This run uses the IHP SG13G2 PDK with a modified .lib file. The gates' delay, capacitance and power values were changed, so the results differ from those of the original IHP SG13G2. The other PDK files (.lef, .gds, wire RC) are unchanged.

<file path="src/rtl/jtag_axi_pkg.sv">
// Shared types for the JTAG-to-AXI dispatcher: FSM states, status codes, request control fields.
package jtag_axi_pkg;

  localparam int unsigned SIZE_W  = 3;
  localparam int unsigned RESP_W  = 2;
  localparam int unsigned CTRL_W  = 1 + SIZE_W;
  localparam int unsigned STALE_W = 4;
  localparam int unsigned DROP_W  = 8;

  typedef enum logic [1:0] {
    S_IDLE     = 2'd0,
    S_ISSUE    = 2'd1,
    S_WAIT_RSP = 2'd2,
    S_DONE     = 2'd3
  } disp_state_e;

  typedef enum logic [2:0] {
    STAT_IDLE    = 3'd0,
    STAT_PENDING = 3'd1,
    STAT_OK      = 3'd2,
    STAT_ERR     = 3'd3,
    STAT_TIMEOUT = 3'd4
  } status_code_e;

  // Upper bits of the request payload; address and data follow below it.
  typedef struct packed {
    logic              write;
    logic [SIZE_W-1:0] size;
  } req_ctrl_t;

endpackage

</file>
<file path="src/rtl/jtag_axi_dispatch_if.sv">
// Request/response FIFO handshakes between the dispatcher (master) and the async FIFOs (slave).
interface jtag_axi_dispatch_if
  import jtag_axi_pkg::*;
#(
  parameter int unsigned ADDR_W = 32,
  parameter int unsigned DATA_W = 32
);

  localparam int unsigned PAY_W = ADDR_W + DATA_W + CTRL_W;

  logic              req_valid_o;
  logic              req_ready_i;
  logic [PAY_W-1:0]  req_payload_o;
  logic              rsp_valid_i;
  logic              rsp_ready_o;
  logic [DATA_W-1:0] rsp_data_i;
  logic [RESP_W-1:0] rsp_resp_i;

  modport master (
    output req_valid_o, req_payload_o, rsp_ready_o,
    input  req_ready_i, rsp_valid_i, rsp_data_i, rsp_resp_i
  );

  modport slave (
    input  req_valid_o, req_payload_o, rsp_ready_o,
    output req_ready_i, rsp_valid_i, rsp_data_i, rsp_resp_i
  );

endinterface

</file>
<file path="src/rtl/jtag_axi_dispatch_wdt.sv">
// Response watchdog: counts tck cycles from start; expired rises in the TIMEOUT_CYC-th cycle.
module jtag_axi_dispatch_wdt #(
  parameter int unsigned TIMEOUT_CYC = 1024
) (
  input  logic tck,
  input  logic trstn,
  input  logic start,
  input  logic clear,
  output logic expired
);

  localparam int unsigned CNT_W = $clog2(TIMEOUT_CYC + 1);

  logic [CNT_W-1:0] cnt_q;
  logic             run_q;

  // cnt_q holds (cycles elapsed - 1); expired is registered so it lines up with cycle TIMEOUT_CYC.
  always_ff @(posedge tck or negedge trstn) begin
    if (!trstn) begin
      cnt_q   <= '0;
      run_q   <= 1'b0;
      expired <= 1'b0;
    end else if (start) begin
      cnt_q   <= '0;
      run_q   <= 1'b1;
      expired <= 1'b0;
    end else if (clear) begin
      cnt_q   <= '0;
      run_q   <= 1'b0;
      expired <= 1'b0;
    end else if (run_q && !expired) begin
      cnt_q   <= cnt_q + CNT_W'(1);
      expired <= (cnt_q == CNT_W'(TIMEOUT_CYC - 2));
    end
  end

endmodule

</file>
<file path="src/rtl/jtag_axi_dispatch.sv">
// JTAG-to-AXI dispatcher: hands one request to the request FIFO and records the response as status.
// Response timeout and stale-response tracking are built only with JTAG_AXI_DISPATCH_TIMEOUT_EN defined.
module jtag_axi_dispatch
  import jtag_axi_pkg::*;
#(
  parameter int unsigned ADDR_W      = 32,
  parameter int unsigned DATA_W      = 32,
  parameter int unsigned TIMEOUT_CYC = 1024
) (
  input  logic                tck,
  input  logic                trstn,
  input  logic                req_new_i,
  input  logic [ADDR_W-1:0]   req_addr_i,
  input  logic [DATA_W-1:0]   req_data_i,
  input  logic                req_write_i,
  input  logic [SIZE_W-1:0]   req_size_i,
  jtag_axi_dispatch_if.master bus,
  input  logic                status_rd_i,
  output logic [2:0]          status_code_o,
  output logic [DATA_W-1:0]   status_data_o,
  output logic [RESP_W-1:0]   status_resp_o,
  output logic                busy_o,
  output logic [DROP_W-1:0]   drop_cnt_o
);

  if (TIMEOUT_CYC < 2) begin : g_cfg_check
    $error("jtag_axi_dispatch: TIMEOUT_CYC must be at least 2");
  end

  disp_state_e        state_q, state_d;
  req_ctrl_t          ctrl_q, ctrl_d;
  logic [ADDR_W-1:0]  addr_q, addr_d;
  logic [DATA_W-1:0]  data_q, data_d;
  status_code_e       code_q, code_d;
  logic [DATA_W-1:0]  sdata_q, sdata_d;
  logic [RESP_W-1:0]  sresp_q, sresp_d;
  logic               busy_q, busy_d;
  logic               valid_q, valid_d;
  logic [DROP_W-1:0]  drop_q, drop_d;
  logic [STALE_W-1:0] stale_q;
  logic               expired_c;

  always_ff @(posedge tck or negedge trstn) begin
    if (!trstn) begin
      state_q <= S_IDLE;
      ctrl_q  <= '0;
      addr_q  <= '0;
      data_q  <= '0;
      code_q  <= STAT_IDLE;
      sdata_q <= '0;
      sresp_q <= '0;
      busy_q  <= 1'b0;
      valid_q <= 1'b0;
      drop_q  <= '0;
    end else begin
      state_q <= state_d;
      ctrl_q  <= ctrl_d;
      addr_q  <= addr_d;
      data_q  <= data_d;
      code_q  <= code_d;
      sdata_q <= sdata_d;
      sresp_q <= sresp_d;
      busy_q  <= busy_d;
      valid_q <= valid_d;
      drop_q  <= drop_d;
    end
  end

  // Next state and registered-output next values; a start in DONE wins over the status ack.
  always_comb begin
    state_d = state_q;
    ctrl_d  = ctrl_q;
    addr_d  = addr_q;
    data_d  = data_q;
    code_d  = code_q;
    sdata_d = sdata_q;
    sresp_d = sresp_q;
    drop_d  = drop_q;

    case (state_q)
      S_IDLE, S_DONE: begin
        if (req_new_i) begin
          ctrl_d  = '{write: req_write_i, size: req_size_i};
          addr_d  = req_addr_i;
          data_d  = req_data_i;
          code_d  = STAT_PENDING;
          state_d = S_ISSUE;
        end else if ((state_q == S_DONE) && status_rd_i) begin
          code_d  = STAT_IDLE;
          state_d = S_IDLE;
        end
      end
      S_ISSUE: begin
        if (valid_q && bus.req_ready_i) begin
          state_d = S_WAIT_RSP;
        end
      end
      S_WAIT_RSP: begin
        if (bus.rsp_valid_i && (stale_q == '0)) begin
          sdata_d = bus.rsp_data_i;
          sresp_d = bus.rsp_resp_i;
          code_d  = (bus.rsp_resp_i == '0) ? STAT_OK : STAT_ERR;
          state_d = S_DONE;
        end else if (expired_c) begin
          code_d  = STAT_TIMEOUT;
          state_d = S_DONE;
        end
      end
      default: state_d = S_IDLE;
    endcase

    if (req_new_i && ((state_q == S_ISSUE) || (state_q == S_WAIT_RSP)) && (drop_q != '1)) begin
      drop_d = drop_q + DROP_W'(1);
    end

    busy_d  = (state_d == S_ISSUE) || (state_d == S_WAIT_RSP);
    valid_d = (state_d == S_ISSUE);
  end

`ifdef JTAG_AXI_DISPATCH_TIMEOUT_EN
  logic [STALE_W-1:0] stale_d;
  logic               capture_c;
  logic               tmo_take_c;
  logic               stale_drop_c;

  jtag_axi_dispatch_wdt #(
    .TIMEOUT_CYC (TIMEOUT_CYC)
  ) u_wdt (
    .tck     (tck),
    .trstn   (trstn),
    .start   ((state_q == S_ISSUE) && valid_q && bus.req_ready_i),
    .clear   ((state_q == S_WAIT_RSP) && (state_d != S_WAIT_RSP)),
    .expired (expired_c)
  );

  // Each timeout leaves one response outstanding in the FIFO; the next uncaptured response retires it.
  always_comb begin
    capture_c    = (state_q == S_WAIT_RSP) && bus.rsp_valid_i && (stale_q == '0);
    tmo_take_c   = (state_q == S_WAIT_RSP) && expired_c && !capture_c;
    stale_drop_c = bus.rsp_valid_i && (stale_q != '0);
    stale_d      = stale_q;
    if (tmo_take_c && !stale_drop_c && (stale_q != '1)) begin
      stale_d = stale_q + STALE_W'(1);
    end else if (stale_drop_c && !tmo_take_c) begin
      stale_d = stale_q - STALE_W'(1);
    end
  end

  always_ff @(posedge tck or negedge trstn) begin
    if (!trstn) begin
      stale_q <= '0;
    end else begin
      stale_q <= stale_d;
    end
  end
`else
  assign expired_c = 1'b0;
  assign stale_q   = '0;
`endif

  assign bus.req_valid_o   = valid_q;
  assign bus.req_payload_o = {ctrl_q, addr_q, data_q};
  assign bus.rsp_ready_o   = 1'b1;
  assign status_code_o     = code_q;
  assign status_data_o     = sdata_q;
  assign status_resp_o     = sresp_q;
  assign busy_o            = busy_q;
  assign drop_cnt_o        = drop_q;

endmodule

</file>
<file path="src/flat_wrapper.sv">
// flat-port wrapper written by rule: the top's interface ports become plain ports
module jtag_axi_dispatch_flat import jtag_axi_pkg::*;
#(
  parameter int unsigned ADDR_W      = 32,
  parameter int unsigned DATA_W      = 32,
  parameter int unsigned TIMEOUT_CYC = 1024
)
  (tck, trstn, req_new_i, req_addr_i, req_data_i, req_write_i, req_size_i, status_rd_i, status_code_o, status_data_o, status_resp_o, busy_o, drop_cnt_o, bus_req_valid_o, bus_req_payload_o, bus_rsp_ready_o, bus_req_ready_i, bus_rsp_valid_i, bus_rsp_data_i, bus_rsp_resp_i);
  jtag_axi_dispatch_if #(.ADDR_W(ADDR_W), .DATA_W(DATA_W)) bus_i ();
  input  logic tck;
  input  logic trstn;
  input  logic req_new_i;
  input  logic [ADDR_W-1:0] req_addr_i;
  input  logic [DATA_W-1:0] req_data_i;
  input  logic req_write_i;
  input  logic [SIZE_W-1:0] req_size_i;
  input  logic status_rd_i;
  output logic [2:0] status_code_o;
  output logic [DATA_W-1:0] status_data_o;
  output logic [RESP_W-1:0] status_resp_o;
  output logic busy_o;
  output logic [DROP_W-1:0] drop_cnt_o;
  output wire logic [$bits(bus_i.req_valid_o)-1:0] bus_req_valid_o;
  output wire logic [$bits(bus_i.req_payload_o)-1:0] bus_req_payload_o;
  output wire logic [$bits(bus_i.rsp_ready_o)-1:0] bus_rsp_ready_o;
  input wire logic [$bits(bus_i.req_ready_i)-1:0] bus_req_ready_i;
  input wire logic [$bits(bus_i.rsp_valid_i)-1:0] bus_rsp_valid_i;
  input wire logic [$bits(bus_i.rsp_data_i)-1:0] bus_rsp_data_i;
  input wire logic [$bits(bus_i.rsp_resp_i)-1:0] bus_rsp_resp_i;
  assign bus_req_valid_o = bus_i.req_valid_o;
  assign bus_req_payload_o = bus_i.req_payload_o;
  assign bus_rsp_ready_o = bus_i.rsp_ready_o;
  assign bus_i.req_ready_i = bus_req_ready_i;
  assign bus_i.rsp_valid_i = bus_rsp_valid_i;
  assign bus_i.rsp_data_i = bus_rsp_data_i;
  assign bus_i.rsp_resp_i = bus_rsp_resp_i;
  jtag_axi_dispatch #(.ADDR_W(ADDR_W), .DATA_W(DATA_W), .TIMEOUT_CYC(TIMEOUT_CYC)) u_core (.tck(tck), .trstn(trstn), .req_new_i(req_new_i), .req_addr_i(req_addr_i), .req_data_i(req_data_i), .req_write_i(req_write_i), .req_size_i(req_size_i), .bus(bus_i), .status_rd_i(status_rd_i), .status_code_o(status_code_o), .status_data_o(status_data_o), .status_resp_o(status_resp_o), .busy_o(busy_o), .drop_cnt_o(drop_cnt_o));
endmodule
</file>
<file path="config.mk">
export PLATFORM = ihp-sg13g2
export DESIGN_NAME = jtag_axi_dispatch_flat
export DESIGN_NICKNAME = d
export VERILOG_FILES = /design/src/rtl/jtag_axi_pkg.sv /design/src/rtl/jtag_axi_dispatch_if.sv /design/src/rtl/jtag_axi_dispatch_wdt.sv /design/src/rtl/jtag_axi_dispatch.sv /design/src/flat_wrapper.sv
export SDC_FILE = /design/constraint.sdc
export NUM_CORES = 1
export LEC_CHECK = 0
export BUFFER_PORTS_ARGS = -buffer_cell sg13g2_buf_2
export CAP_MARGIN = 30
export CORE_ASPECT_RATIO = 0.5
export CORE_MARGIN = 20
export CORE_UTILIZATION = 52
export CTS_CLUSTER_DIAMETER = 150
export CTS_CLUSTER_SIZE = 5
export DETAILED_ROUTE_END_ITERATION = 8
export GPL_TIMING_DRIVEN = 0
export LIB_FILES = /design/modified/sg13g2_stdcell_typ_1p20V_25C.lib
export PLACE_DENSITY = 0.88
export REMOVE_ABC_BUFFERS = 1
export SLEW_MARGIN = 0
export SYNTH_ARGS = -nofsm -noshare
export SYNTH_HDL_FRONTEND = slang
export SYNTH_SLANG_ARGS = --single-unit
</file>
<file path="constraint.sdc">
create_clock -name tck -period 3.8 [get_ports tck]
set_clock_uncertainty 0.2 [all_clocks]
set_input_delay 0.38 -clock tck [delete_from_list [all_inputs] [get_ports tck]]
set_output_delay 0.38 -clock tck [all_outputs]
set_load 0.05 [all_outputs]
</file>
<file path="ihp-sg13g2_excerpts/config.mk">
# Excerpt of ihp-sg13g2/config.mk
# The design's config.mk overrides what is set with ?=.
export DONT_USE_CELLS += \
sg13g2_lgcp_1 \
sg13g2_sighold \
sg13g2_slgcp_1 \
sg13g2_dfrbp_2
export IO_PLACER_V ?= Metal2
export IO_PLACER_H ?= Metal3
export MIN_ROUTING_LAYER    ?= Metal2
export MAX_ROUTING_LAYER    ?= Metal5
</file>
<file path="ihp-sg13g2_excerpts/tech.lef">
# Excerpt of ihp-sg13g2/lef/sg13g2_tech.lef
LAYER Metal1
  TYPE ROUTING ;
  DIRECTION HORIZONTAL ;
  PITCH 0.42 ;
  WIDTH 0.16 ;
END Metal1
LAYER Metal2
  TYPE ROUTING ;
  DIRECTION VERTICAL ;
  PITCH 0.48 ;
  WIDTH 0.20 ;
END Metal2
LAYER Metal3
  TYPE ROUTING ;
  DIRECTION HORIZONTAL ;
  PITCH 0.42 ;
  WIDTH 0.20 ;
END Metal3
LAYER Metal4
  TYPE ROUTING ;
  DIRECTION VERTICAL ;
  PITCH 0.48 ;
  WIDTH 0.20 ;
END Metal4
LAYER Metal5
  TYPE ROUTING ;
  DIRECTION HORIZONTAL ;
  PITCH 0.42 ;
  WIDTH 0.20 ;
END Metal5
# Excerpt of ihp-sg13g2/lef/sg13g2_stdcell.lef
SITE CoreSite
  CLASS CORE ;
  SIZE 0.48 BY 3.78 ;
END CoreSite
</file>
<file path="ihp-sg13g2_excerpts/setRC.tcl">
# Excerpt of ihp-sg13g2/setRC.tcl
# kohm/um and pF/um, for estimates until the routed wires are extracted.
set_layer_rc -layer Metal2 -resistance 2.53519E-03 -capacitance 1.69121E-04
set_layer_rc -layer Metal3 -resistance 1.54329E-03 -capacitance 1.82832E-04
set_layer_rc -layer Metal4 -resistance 6.31424E-04 -capacitance 1.66454E-04
set_layer_rc -layer Metal5 -resistance 6.84051E-04 -capacitance 8.57431E-05
set_wire_rc -signal -resistance 2.07259E-03 -capacitance 1.73072E-04
set_wire_rc -clock -resistance 2.48603E-03 -capacitance 1.44812E-04
</file>
<file path="ihp-sg13g2_excerpts/modified/cells.lib">
/* Modified .lib (not the original IHP SG13G2 values) */
/* An excerpt, not the whole library; the values are the modified ones that the flow read. It holds,
   for a selection of cell families, the type with the most total area after synthesis. Some cells
   of the worst setup path after layout are included. Some of that path's arcs have their delay
   table, with only the index points near the path's slews and loads. Of an arc's conditions, only
   those that set its delay on the path are kept. The other tables are samples, cut to their first
   index points. Other cells, attributes and tables are omitted. */
/* /design/modified/sg13g2_stdcell_typ_1p20V_25C.lib (modified) */
library (sg13g2_stdcell_typ_1p20V_25C) {
  delay_model : table_lookup;
  capacitive_load_unit (1,pf);
  leakage_power_unit : "1pW";
  time_unit : "1ns";
  voltage_unit : "1V";
  nom_voltage : 1.2;
  power_lut_template (POWER_7x7ds1) {
    variable_1 : input_transition_time;
    variable_2 : total_output_net_capacitance;
  }
  lu_table_template (TIMING_DELAY_7x7ds1) {
    variable_1 : input_net_transition;
    variable_2 : total_output_net_capacitance;
  }
  power_lut_template (passive_POWER_7x1ds1) {
    variable_1 : input_transition_time;
  }
  cell (sg13g2_a221oi_1) {
    area : 14.5152;
    cell_leakage_power : 191.006;
    pin (Y) {
      direction : "output";
      function : "!((A1*A2)+(B1*B2)+C1)";
      max_capacitance : 0.3;
      timing () {
        related_pin : "A1";
        timing_sense : negative_unate;
        timing_type : combinational;
        cell_rise (TIMING_DELAY_7x7ds1) {
          index_1 ("0.0186, 0.0966, 0.174");
          index_2 ("0.001, 0.0234");
          values ( \
            "0.154845, 0.445657", \
            "0.195949, 0.48981", \
            "0.224476, 0.523092" \
          );
        }
      }
    }
    pin (A1) {
      direction : "input";
      capacitance : 0.00314454;
    }
    pin (A2) {
      direction : "input";
      capacitance : 0.00318262;
    }
    pin (B1) {
      direction : "input";
      capacitance : 0.0031;
    }
    pin (B2) {
      direction : "input";
      capacitance : 0.00320183;
    }
    pin (C1) {
      direction : "input";
      capacitance : 0.00302725;
    }
  }
  cell (sg13g2_and4_1) {
    area : 14.5152;
    cell_leakage_power : 202.039;
    pin (X) {
      direction : "output";
      function : "(A*B*C*D)";
      max_capacitance : 0.3;
      timing () {
        related_pin : "A";
        timing_sense : positive_unate;
        timing_type : combinational;
        cell_rise (TIMING_DELAY_7x7ds1) {
          index_1 ("0.0186, 0.0966, 0.174");
          index_2 ("0.001, 0.0234");
          values ( \
            "0.109232, 0.188784", \
            "0.138106, 0.218316", \
            "0.161688, 0.242779" \
          );
        }
      }
    }
    pin (A) {
      direction : "input";
      capacitance : 0.00239347;
    }
    pin (B) {
      direction : "input";
      capacitance : 0.00252075;
    }
    pin (C) {
      direction : "input";
      capacitance : 0.0025161;
    }
    pin (D) {
      direction : "input";
      capacitance : 0.00252414;
    }
  }
  cell (sg13g2_buf_1) {
    area : 7.2576;
    pin (X) {
      direction : "output";
      function : "A";
      max_capacitance : 0.3;
      timing () {
        related_pin : "A";
        timing_sense : positive_unate;
        timing_type : combinational;
        cell_fall (TIMING_DELAY_7x7ds1) {
          index_1 ("0.0186, 0.0966, 0.174, 0.3294, 0.6408");
          index_2 ("0.0234, 0.039, 0.0648, 0.108");
          values ( \
            "0.152126, 0.201311, 0.282237, 0.417566", \
            "0.200412, 0.24969, 0.33068, 0.466026", \
            "0.230484, 0.279916, 0.361122, 0.496413", \
            "0.27437, 0.323668, 0.404965, 0.540301", \
            "0.334554, 0.383901, 0.465004, 0.599868" \
          );
        }
      }
    }
    pin (A) {
      direction : "input";
      capacitance : 0.00192388;
    }
  }
  cell (sg13g2_buf_16) {
    area : 45.36;
    cell_leakage_power : 1510.08;
    pin (X) {
      direction : "output";
      function : "A";
      max_capacitance : 4.8;
      internal_power () {
        related_pin : "A";
        rise_power (POWER_7x7ds1) {
          index_1 ("0.0186, 0.0966");
          index_2 ("0.001, 0.3744");
          values ( \
            "0.0564006, 0.0627645", \
            "0.0555137, 0.0599308" \
          );
        }
      }
    }
    pin (A) {
      direction : "input";
      capacitance : 0.0144924;
    }
  }
  cell (sg13g2_buf_2) {
    area : 9.072;
    pin (X) {
      direction : "output";
      function : "A";
      max_capacitance : 0.6;
      timing () {
        related_pin : "A";
        timing_sense : positive_unate;
        timing_type : combinational;
        cell_fall (TIMING_DELAY_7x7ds1) {
          index_1 ("0.0186, 0.0966");
          index_2 ("0.001, 0.0468, 0.078");
          values ( \
            "0.0860773, 0.172821, 0.222365", \
            "0.137233, 0.22581, 0.275475" \
          );
        }
      }
    }
    pin (A) {
      direction : "input";
      capacitance : 0.00222637;
    }
  }
  cell (sg13g2_dfrbpq_1) {
    area : 48.9888;
    cell_leakage_power : 944.455;
    pin (Q) {
      direction : "output";
      function : "IQ";
      max_capacitance : 0.3;
      timing () {
        related_pin : "CLK";
        timing_sense : non_unate;
        timing_type : rising_edge;
        cell_rise (TIMING_DELAY_7x7ds1) {
          index_1 ("0.0186, 0.0966, 0.174");
          index_2 ("0.001, 0.0234");
          values ( \
            "0.128176, 0.181676", \
            "0.158984, 0.212956", \
            "0.180033, 0.233905" \
          );
        }
      }
    }
    pin (CLK) {
      direction : "input";
      capacitance : 0.00301895;
      internal_power () {
        rise_power (passive_POWER_7x1ds1) {
          index_1 ("0.0186, 0.0966");
          values ( \
            "0.00751182, 0.00724914" \
          );
        }
      }
    }
    pin (D) {
      direction : "input";
      capacitance : 0.00154739;
    }
    pin (RESET_B) {
      direction : "input";
      capacitance : 0.00554446;
    }
    ff (IQ,IQN) {
      clear : "RESET_B'";
      clocked_on : "CLK";
      next_state : "D";
    }
  }
  cell (sg13g2_inv_1) {
    area : 5.4432;
    cell_leakage_power : 116.556;
    pin (Y) {
      direction : "output";
      function : "!(A)";
      max_capacitance : 0.3;
      timing () {
        related_pin : "A";
        timing_sense : negative_unate;
        timing_type : combinational;
        cell_rise (TIMING_DELAY_7x7ds1) {
          index_1 ("0.0966, 0.174, 0.3294");
          index_2 ("0.001, 0.0234");
          values ( \
            "0.0362484, 0.115915", \
            "0.045008, 0.146537", \
            "0.0559195, 0.193909" \
          );
        }
      }
    }
    pin (A) {
      direction : "input";
      capacitance : 0.00215059;
    }
  }
  cell (sg13g2_mux2_1) {
    area : 18.144;
    cell_leakage_power : 327.631;
    pin (X) {
      direction : "output";
      function : "(!S*A0)+(S*A1)";
      max_capacitance : 0.3;
      timing () {
        related_pin : "S";
        timing_sense : negative_unate;
        timing_type : combinational;
        when : "(A0 * !A1)";
        cell_fall (TIMING_DELAY_7x7ds1) {
          index_1 ("0.0966, 0.174, 0.3294");
          index_2 ("0.001, 0.0234, 0.039");
          values ( \
            "0.146193, 0.202297, 0.233109", \
            "0.164276, 0.22028, 0.251218", \
            "0.190215, 0.246299, 0.277152" \
          );
        }
      }
      internal_power () {
        related_pin : "S";
        rise_power (POWER_7x7ds1) {
          index_1 ("0.0186, 0.0966, 0.174");
          index_2 ("0.001, 0.0234");
          values ( \
            "0.00671681, 0.00699845", \
            "0.00664922, 0.00691658", \
            "0.00662613, 0.0068411" \
          );
        }
      }
    }
    pin (A0) {
      direction : "input";
      capacitance : 0.00228005;
    }
    pin (A1) {
      direction : "input";
      capacitance : 0.00236538;
    }
    pin (S) {
      direction : "input";
      capacitance : 0.00414125;
    }
  }
  cell (sg13g2_nand2b_1) {
    area : 9.072;
    cell_leakage_power : 191.641;
    pin (Y) {
      direction : "output";
      function : "!(!A_N*B)";
      max_capacitance : 0.3;
      timing () {
        related_pin : "A_N";
        timing_sense : positive_unate;
        timing_type : combinational;
        cell_rise (TIMING_DELAY_7x7ds1) {
          index_1 ("0.0186, 0.0966");
          index_2 ("0.001, 0.0234");
          values ( \
            "0.0479227, 0.108158", \
            "0.0786058, 0.139366" \
          );
        }
      }
    }
    pin (A_N) {
      direction : "input";
      capacitance : 0.00248882;
    }
    pin (B) {
      direction : "input";
      capacitance : 0.00335816;
    }
  }
  cell (sg13g2_nor2b_1) {
    area : 9.072;
    cell_leakage_power : 139.376;
    pin (Y) {
      direction : "output";
      function : "!(A+!B_N)";
      max_capacitance : 0.3;
      timing () {
        related_pin : "A";
        timing_sense : negative_unate;
        timing_type : combinational;
        cell_rise (TIMING_DELAY_7x7ds1) {
          index_1 ("0.0186, 0.0966, 0.174");
          index_2 ("0.001, 0.0234");
          values ( \
            "0.0328495, 0.156322", \
            "0.0541763, 0.189125", \
            "0.0656732, 0.220226" \
          );
        }
      }
    }
    pin (A) {
      direction : "input";
      capacitance : 0.00248496;
    }
    pin (B_N) {
      direction : "input";
      capacitance : 0.00192604;
    }
  }
  cell (sg13g2_o21ai_1) {
    area : 9.072;
    cell_leakage_power : 192.493;
    pin (Y) {
      direction : "output";
      function : "!((A1+A2)*B1)";
      max_capacitance : 0.3;
      timing () {
        related_pin : "A1";
        timing_sense : negative_unate;
        timing_type : combinational;
        cell_rise (TIMING_DELAY_7x7ds1) {
          index_1 ("0.0186, 0.0966, 0.174");
          index_2 ("0.001, 0.0234");
          values ( \
            "0.0581521, 0.194555", \
            "0.082953, 0.222748", \
            "0.0990791, 0.246876" \
          );
        }
      }
    }
    pin (A1) {
      direction : "input";
      capacitance : 0.00367499;
    }
    pin (A2) {
      direction : "input";
      capacitance : 0.00364125;
    }
    pin (B1) {
      direction : "input";
      capacitance : 0.0034985;
    }
  }
  cell (sg13g2_or2_1) {
    area : 9.072;
    cell_leakage_power : 141.321;
    pin (X) {
      direction : "output";
      function : "(A+B)";
      max_capacitance : 0.3;
      timing () {
        related_pin : "A";
        timing_sense : positive_unate;
        timing_type : combinational;
        cell_rise (TIMING_DELAY_7x7ds1) {
          index_1 ("0.0966, 0.174");
          index_2 ("0.001, 0.0234");
          values ( \
            "0.0897892, 0.153627", \
            "0.112797, 0.177469" \
          );
        }
      }
    }
    pin (A) {
      direction : "input";
      capacitance : 0.00271563;
    }
    pin (B) {
      direction : "input";
      capacitance : 0.00252683;
    }
  }
  cell (sg13g2_tiehi) {
    area : 7.2576;
    cell_leakage_power : 105.68;
    pin (L_HI) {
      direction : "output";
      function : "1";
    }
  }
  cell (sg13g2_xor2_1) {
    area : 14.5152;
    cell_leakage_power : 303.1;
    pin (X) {
      direction : "output";
      function : "(A^B)";
      max_capacitance : 0.3;
      timing () {
        related_pin : "A";
        timing_sense : non_unate;
        timing_type : combinational;
        cell_rise (TIMING_DELAY_7x7ds1) {
          index_1 ("0.0186, 0.0966, 0.174");
          index_2 ("0.001, 0.0234, 0.039");
          values ( \
            "0.0640116, 0.207827, 0.306326", \
            "0.0952002, 0.243906, 0.342725", \
            "0.114287, 0.274277, 0.373923" \
          );
        }
      }
    }
    pin (A) {
      direction : "input";
      capacitance : 0.00511329;
    }
    pin (B) {
      direction : "input";
      capacitance : 0.00457069;
    }
  }
}
</file>
(results with the modified .lib)
# ---- After elaboration in Yosys (flattened, before gate mapping)
# Cells that the tools add are included.
dict set report word_totals {
  inputBits 108
  word_cells 43
  regBits 117
  output_inout_bits 116
}
dict set report op_classes {
  eq_ne 8
  n_mux 10
  add_sub_neg 1
  reduce_logical 13
}
# op n
set ops {}
lappend ops {{3-bit 2-to-1 mux} 3}
lappend ops {{8-bit by 1-bit adder with 8-bit output (second input constant)} 1}
lappend ops {{2-bit 2-to-1 mux} 4}
lappend ops {{8-bit != test (second input constant)} 1}
lappend ops {{2-bit == test (second input constant)} 3}
lappend ops {{2-bit case mux with 3 select lines} 1}
lappend ops {{3-bit case mux with 2 select lines} 1}
lappend ops {{2-bit by 1-bit == test with 1-bit output (second input constant)} 2}
lappend ops {{1-bit logical AND} 4}
lappend ops {{2-bit zero test} 2}
lappend ops {{2-bit AND reduction} 2}
lappend ops {{3-bit by 2-bit != test with 1-bit output (second input constant)} 1}
lappend ops {{3-bit AND reduction} 1}
lappend ops {{1-bit logical OR} 2}
lappend ops {{2-bit != test (second input constant)} 1}
lappend ops {{2-bit nonzero test} 1}
lappend ops {{2-bit OR reduction} 1}
lappend ops {{1-bit 2-to-1 mux} 1}

# ---- Depth between registers and ports, before layout
dict set report logic_depth {
  word_depth 7
  depth_mapped 7
  mapped_depth_nobuf 3
}

# ---- Worst setup path before layout
# No wires, ideal clock.
dict set report synth_timing {
  kind {input port to flip-flop}
  from {in req_new_i}
  to {reg u_core.addr_q[11]}
  path_stages 7
  path_slack_ns 2.378
  required_ns 3.503
  arrival_ns 1.125
  path_buffers 4
  setup_time_ns 0.097
  cell_sequence {buf_2 > inv_1 > or2_1 > buf_8 > buf_16 > buf_16 > mux2_1}
}
dict set report synth_between {
  elab_chain_len 1
}
# item line_no
set synth_rtl {}
lappend synth_rtl {{start: declaration} flat_wrapper.sv:12} ;# input logic req_new_i;
lappend synth_rtl {{2-bit AND reduction (no line)} n/a}
lappend synth_rtl {{end signal: assignment} jtag_axi_dispatch.sv:58} ;# addr_q <= addr_d;
lappend synth_rtl {{end: declaration} jtag_axi_dispatch.sv:32} ;# logic [ADDR_W-1:0] addr_q, addr_d;
# Every way passes these cells.
# A chain may end at the register's enable or synchronous reset.

# ---- Final worst setup path
dict set report layout_timing {
  from {in req_new_i}
  to {reg u_core.addr_q[17]}
}
# Same word-level chain as after synthesis.

# ---- The excerpt's cells in the synthesized netlist
# cell_type n area_um2
set synth_cells_by_type {}
lappend synth_cells_by_type {dfrbpq_1 116 5682.7}
lappend synth_cells_by_type {mux2_1 109 1977.7}
lappend synth_cells_by_type {buf_16 3 136.1}
lappend synth_cells_by_type {nand2b_1 6 54.4}
lappend synth_cells_by_type {o21ai_1 6 54.4}
lappend synth_cells_by_type {a221oi_1 3 43.5}
lappend synth_cells_by_type {and4_1 3 43.5}
lappend synth_cells_by_type {xor2_1 3 43.5}
lappend synth_cells_by_type {buf_1 4 29.0}
lappend synth_cells_by_type {inv_1 4 21.8}
lappend synth_cells_by_type {buf_2 2 18.1}
lappend synth_cells_by_type {or2_1 2 18.1}
lappend synth_cells_by_type {nor2b_1 1 9.1}
lappend synth_cells_by_type {tiehi 1 7.3}
lappend synth_cells_by_type {{other types (15)} 36 462.6}
lappend synth_cells_by_type {total 299 8602.0}

# ---- Worst setup path after layout, arc by arc
# With extracted wires. A load is pins plus wire; the timer also models wire resistance, so a delay can differ from the table's value at that load.
dict set report layout_path_start {
  kind {input port to flip-flop}
  port_arrival_ns 0.3800
}
# cell_type arc edge_in_out wire_delay_in_ns input_slew_ns load_cap_pF cell_delay_ns
set layout_arcs {}
lappend layout_arcs {dlygate4sd3_1 A->X fall->fall 0.0000 0.0001 0.0045 0.5087}
lappend layout_arcs {buf_2 A->X fall->fall 0.0000 0.0578 0.0088 0.1268}
lappend layout_arcs {buf_1 A->X fall->fall 0.0001 0.0388 0.0400 0.2169}
lappend layout_arcs {buf_1 A->X fall->fall 0.0005 0.1815 0.0394 0.2828}
lappend layout_arcs {inv_1 A->Y fall->rise 0.0002 0.1802 0.0181 0.1239}
lappend layout_arcs {or2_1 A->X rise->rise 0.0002 0.1044 0.0061 0.1068}
lappend layout_arcs {buf_1 A->X rise->rise 0.0001 0.0437 0.0342 0.2197}
lappend layout_arcs {buf_1 A->X rise->rise 0.0012 0.2041 0.0318 0.2822}
lappend layout_arcs {buf_1 A->X rise->rise 0.0002 0.1914 0.0461 0.3346}
lappend layout_arcs {mux2_1 S->X rise->fall 0.0000 0.2720 0.0095 0.2018}
dict set report layout_path_end {
  arrival_ns 2.7869
  required_ns 4.0091
  path_slack_ns 1.2221
}

(results with the modified .lib)
==> results.sh <==
export IMPL_cp_start_kind="primary input"
export IMPL_fmax_mhz=388
export IMPL_finalSetupTns_ns=0
export IMPL_layout_drive_gt1_share=0.396
export IMPL_vias=4588
export IMPL_area_growth_pct=62.5
export IMPL_num_rows=23
export IMPL_dp_hpwl_mm=16.3
export IMPL_nets=810
export IMPL_slowest_delay_ns=0.51
export IMPL_status="complete, but fails checks"
export IMPL_drv_fanout=1
export IMPL_via_per_inst=6.44
export IMPL_clock_power_share=0.272
export IMPL_cpLargestDelayFamily="buffers and inverters"
export IMPL_gp_congestion=0.516
export IMPL_ys_flop_type="dfrbpq_1"
export IMPL_dieArea_um2=29100
export IMPL_cts_tree="done"
export IMPL_avgSynthCellArea_um2=28.8
export IMPL_synth_top_cell_by_area="dfrbpq_1"
export IMPL_cp_data_required_time_ns=4.01
export IMPL_drtIter0Drc=383
export IMPL_nFillCells=329
export IMPL_cts_htree_levels=5
export IMPL_hold_viol=0
export IMPL_hp_class="reg -> reg"
export IMPL_cts_root_buf="buf_8"
export IMPL_power_switching_mw=2.34
export IMPL_wire_per_inst_um=40.8
export IMPL_cap_violations=0
export IMPL_yosys_top_cells_area="dfrbpq_1 (66%), mux2_1 (23%), buf_16 (1.6%)"
export IMPL_final_cells=712
export IMPL_metal2_usage=0.372
export IMPL_portBuffers=221
export IMPL_setup_viol=0
export IMPL_pwr_share_seq=0.337
export IMPL_first_pass_iters=4
export IMPL_start_util=0.545
export IMPL_ys_seq_area_frac=0.661
export IMPL_pwr_share_comb=0.391
export IMPL_cpMostUsedCell="buf_1"
export IMPL_grtUsageTotal=0.131
export IMPL_busiest_layer="Metal2"
export IMPL_path_class="in -> reg"
export IMPL_tap_cell_count=0
export IMPL_crit_fanout=8
export IMPL_dp_slack_ns=1.29
export IMPL_synthCells=299
export IMPL_drtAntennaViolNets=0
export IMPL_min_period_ns=2.58
export IMPL_grt_first_pass_wirelength_mm=41.4
export IMPL_die_height_um=131
export IMPL_cts_repair_resized=0
export IMPL_period_share=0.678
export IMPL_clkTransAtPathRegs_ns=0.03
export IMPL_core_area_um2=15800
export IMPL_grt_util_metal4=0.0207
export IMPL_clock_path_buffers=3
export IMPL_arrival_ns=2.79
export IMPL_use_metal3=0.157
export IMPL_p_int_mw=3.44
export IMPL_yosys_cell_count_top_type="dfrbpq_1"
export IMPL_leakage_nw=439
export IMPL_synth_cell_type_count=29
export IMPL_crit_slowest_cell="dlygate4sd3_1"
export IMPL_yosysTopAreaCellShare=0.661
export IMPL_insertedDiodeCount=0
export IMPL_grt_pass1_vias=4619
export IMPL_yosys_warnings=1
export IMPL_synth_seq_cells=116
export IMPL_rsz0062_at_grt="no"
export IMPL_violations="max-fanout violations"
export IMPL_drc=0
export IMPL_p_sw_frac=0.405
export IMPL_max_slew_worst_pin_slew_ns=0.418
export IMPL_grt_max_degree=17
export IMPL_powerDensity_nw_per_um2=413
export IMPL_slew_headroom=0.833
export IMPL_crit_chain="dlygate4sd3_1, buf_2, buf_1, buf_1, inv_1, or2_1, buf_1, buf_1, buf_1, mux2_1"
export IMPL_antenna_found_initial=0
export IMPL_setup_ws_ns=1.22
export IMPL_globalRouteOverflowTotal=0
export IMPL_routed_wirelength_mm=29.1
export IMPL_cp_end_kind="flop"
export IMPL_cts_sinks=116
export IMPL_syn_area_um2=8600
export IMPL_dp_cells=544
export IMPL_clkLatencyLatePin_ns=0.51
export IMPL_vdd_ir_drop_worst_uv=3370
export IMPL_io_pin_count=224
export IMPL_die_w_um=222
export IMPL_path_buf_inv=8
export IMPL_maxSlewViolCount=0
export IMPL_synthTopCellsByCount="dfrbpq_1 (116), mux2_1 (109), nand2_1 (7)"
export IMPL_cts_buffers=49
-- power by group through the flow --
stage	clock (mW)	sequential, mW	combinational, mW
after floorplan	0	2.84	0.536
after global placement	0	1.89	2.09
after detailed placement	0	1.89	2.10
after CTS	1.53	1.90	2.20
after global routing	1.64	1.98	2.36
final	1.57	1.95	2.26
-- worst reg2reg max path: cells and delay by family, from the launching register on --
kind / cells / stage delay (ns)
buffers and inverters: 4 / 1.14
xor gates and xnor gates: 1 / 0.40
and+or+nand+nor: 1 / 0.15
DFF: 1 / 0.20
muxes: 1 / 0.20
-- routing by layer --
layer | share of wire | wire [µm] | vias up
Metal3 | 0.34 | 9750 | 262
Metal5 | 0.0022 | 63 | -
Metal2 | 0.57 | 16500 | 2340
Metal1 | - | - | 1981
Metal4 | 0.094 | 2720 | 5
-- state kept, by name, indices dropped and copies added, names as in the netlist --
| signal | count |
|---|---|
| u_core.status_resp_o | 2 |
| u_core.bus.req_valid_o | 1 |
| u_core.bus.req_payload_o | 4 |
| u_core.state_q | 2 |
| u_core.status_data_o | 32 |
| u_core.drop_cnt_o | 8 |
| u_core.busy_o | 1 |
| u_core.status_code_o | 2 |
| u_core.data_q | 32 |
| u_core.addr_q | 32 |
-- cell usage in the layout, fill, tap and decap left out, types with 2 or more instances in the layout --
cell type / Yosys / layout
a21o_1: 2 / 2
dfrbpq_1: 116 / 116
nand2_1: 7 / 7
or2_1: 2 / 2
buf_16: 3 / 16
and2_1: 2 / 2
buf_2: 2 / 221
and4_1: 3 / 3
inv_1: 4 / 4
buf_8: 5 / 33
dlygate4sd3_1: 0 / 107
mux2_1: 109 / 109
xor2_1: 3 / 3
buf_4: 4 / 12
and3_1: 2 / 2
nand2b_1: 6 / 6
buf_1: 4 / 42
o21ai_1: 6 / 6
a221oi_1: 3 / 3
nand4_1: 5 / 5
a21oi_1: 2 / 2
-- cell families after synthesis --
family	synth area share
flops	0.661
mux	0.234
simple gates	0.0363
buf+inv	0.0443
compound gates	0.0177
xor+xnor	0.00506
other cells	0.00169
-- stage by stage --
step / hold WS (ns) / power (mW) / util / area (µm²)
finish: 0.0578 / 5.78 / 0.886 / 14000
floorplan: 0.111 / 3.37 / - / 8240
global route: 0.0654 / 5.98 / 0.886 / 14000
global placement: 0.0513 / 3.98 / 0.650 / 10200
CTS: 0.0596 / 5.64 / 0.886 / 14000
detailed placement: 0.0513 / 4.00 / 0.669 / 10600
-- path summary, 6_finish.rpt --
kind / slack, ns / end / cells after the start / start
setup / recovery: 1.22 / u_core.addr_q[17] / 10 / req_new_i
hold / removal: 0.06 / u_core.status_data_o[5] / 1 / u_core.status_data_o[5]
setup reg to reg: 1.40 / u_core.addr_q[17] / 7 / u_core.state_q[0]
hold reg to reg: 0.06 / u_core.status_data_o[5] / 1 / u_core.status_data_o[5]
max in group asynchronous: 2.34 / u_core.status_data_o[7] / 4 / trstn
min in group asynchronous: 0.08 / u_core.status_data_o[28] / 2 / trstn
-- cell type report --
type	instances	area [µm²]	area share
clock buffers	61	1680	0.120
inverters	4	21.8	0.00156
repair buffers	370	4060	0.290
flip-flops and latches	116	5680	0.407
tie cells	2	14.5	0.00104
multi-input cells	159	2520	0.181
-- timing repair --
| item | in CTS | in global routing |
|---|---|---|
| hold endpoints to repair | 106 | 0 |
| setup endpoints to repair | 0 | 0 |
| setup buffers | 0 | 0 |
| hold buffers | 107 | 0 |
(Power assumes the default switching activity.)
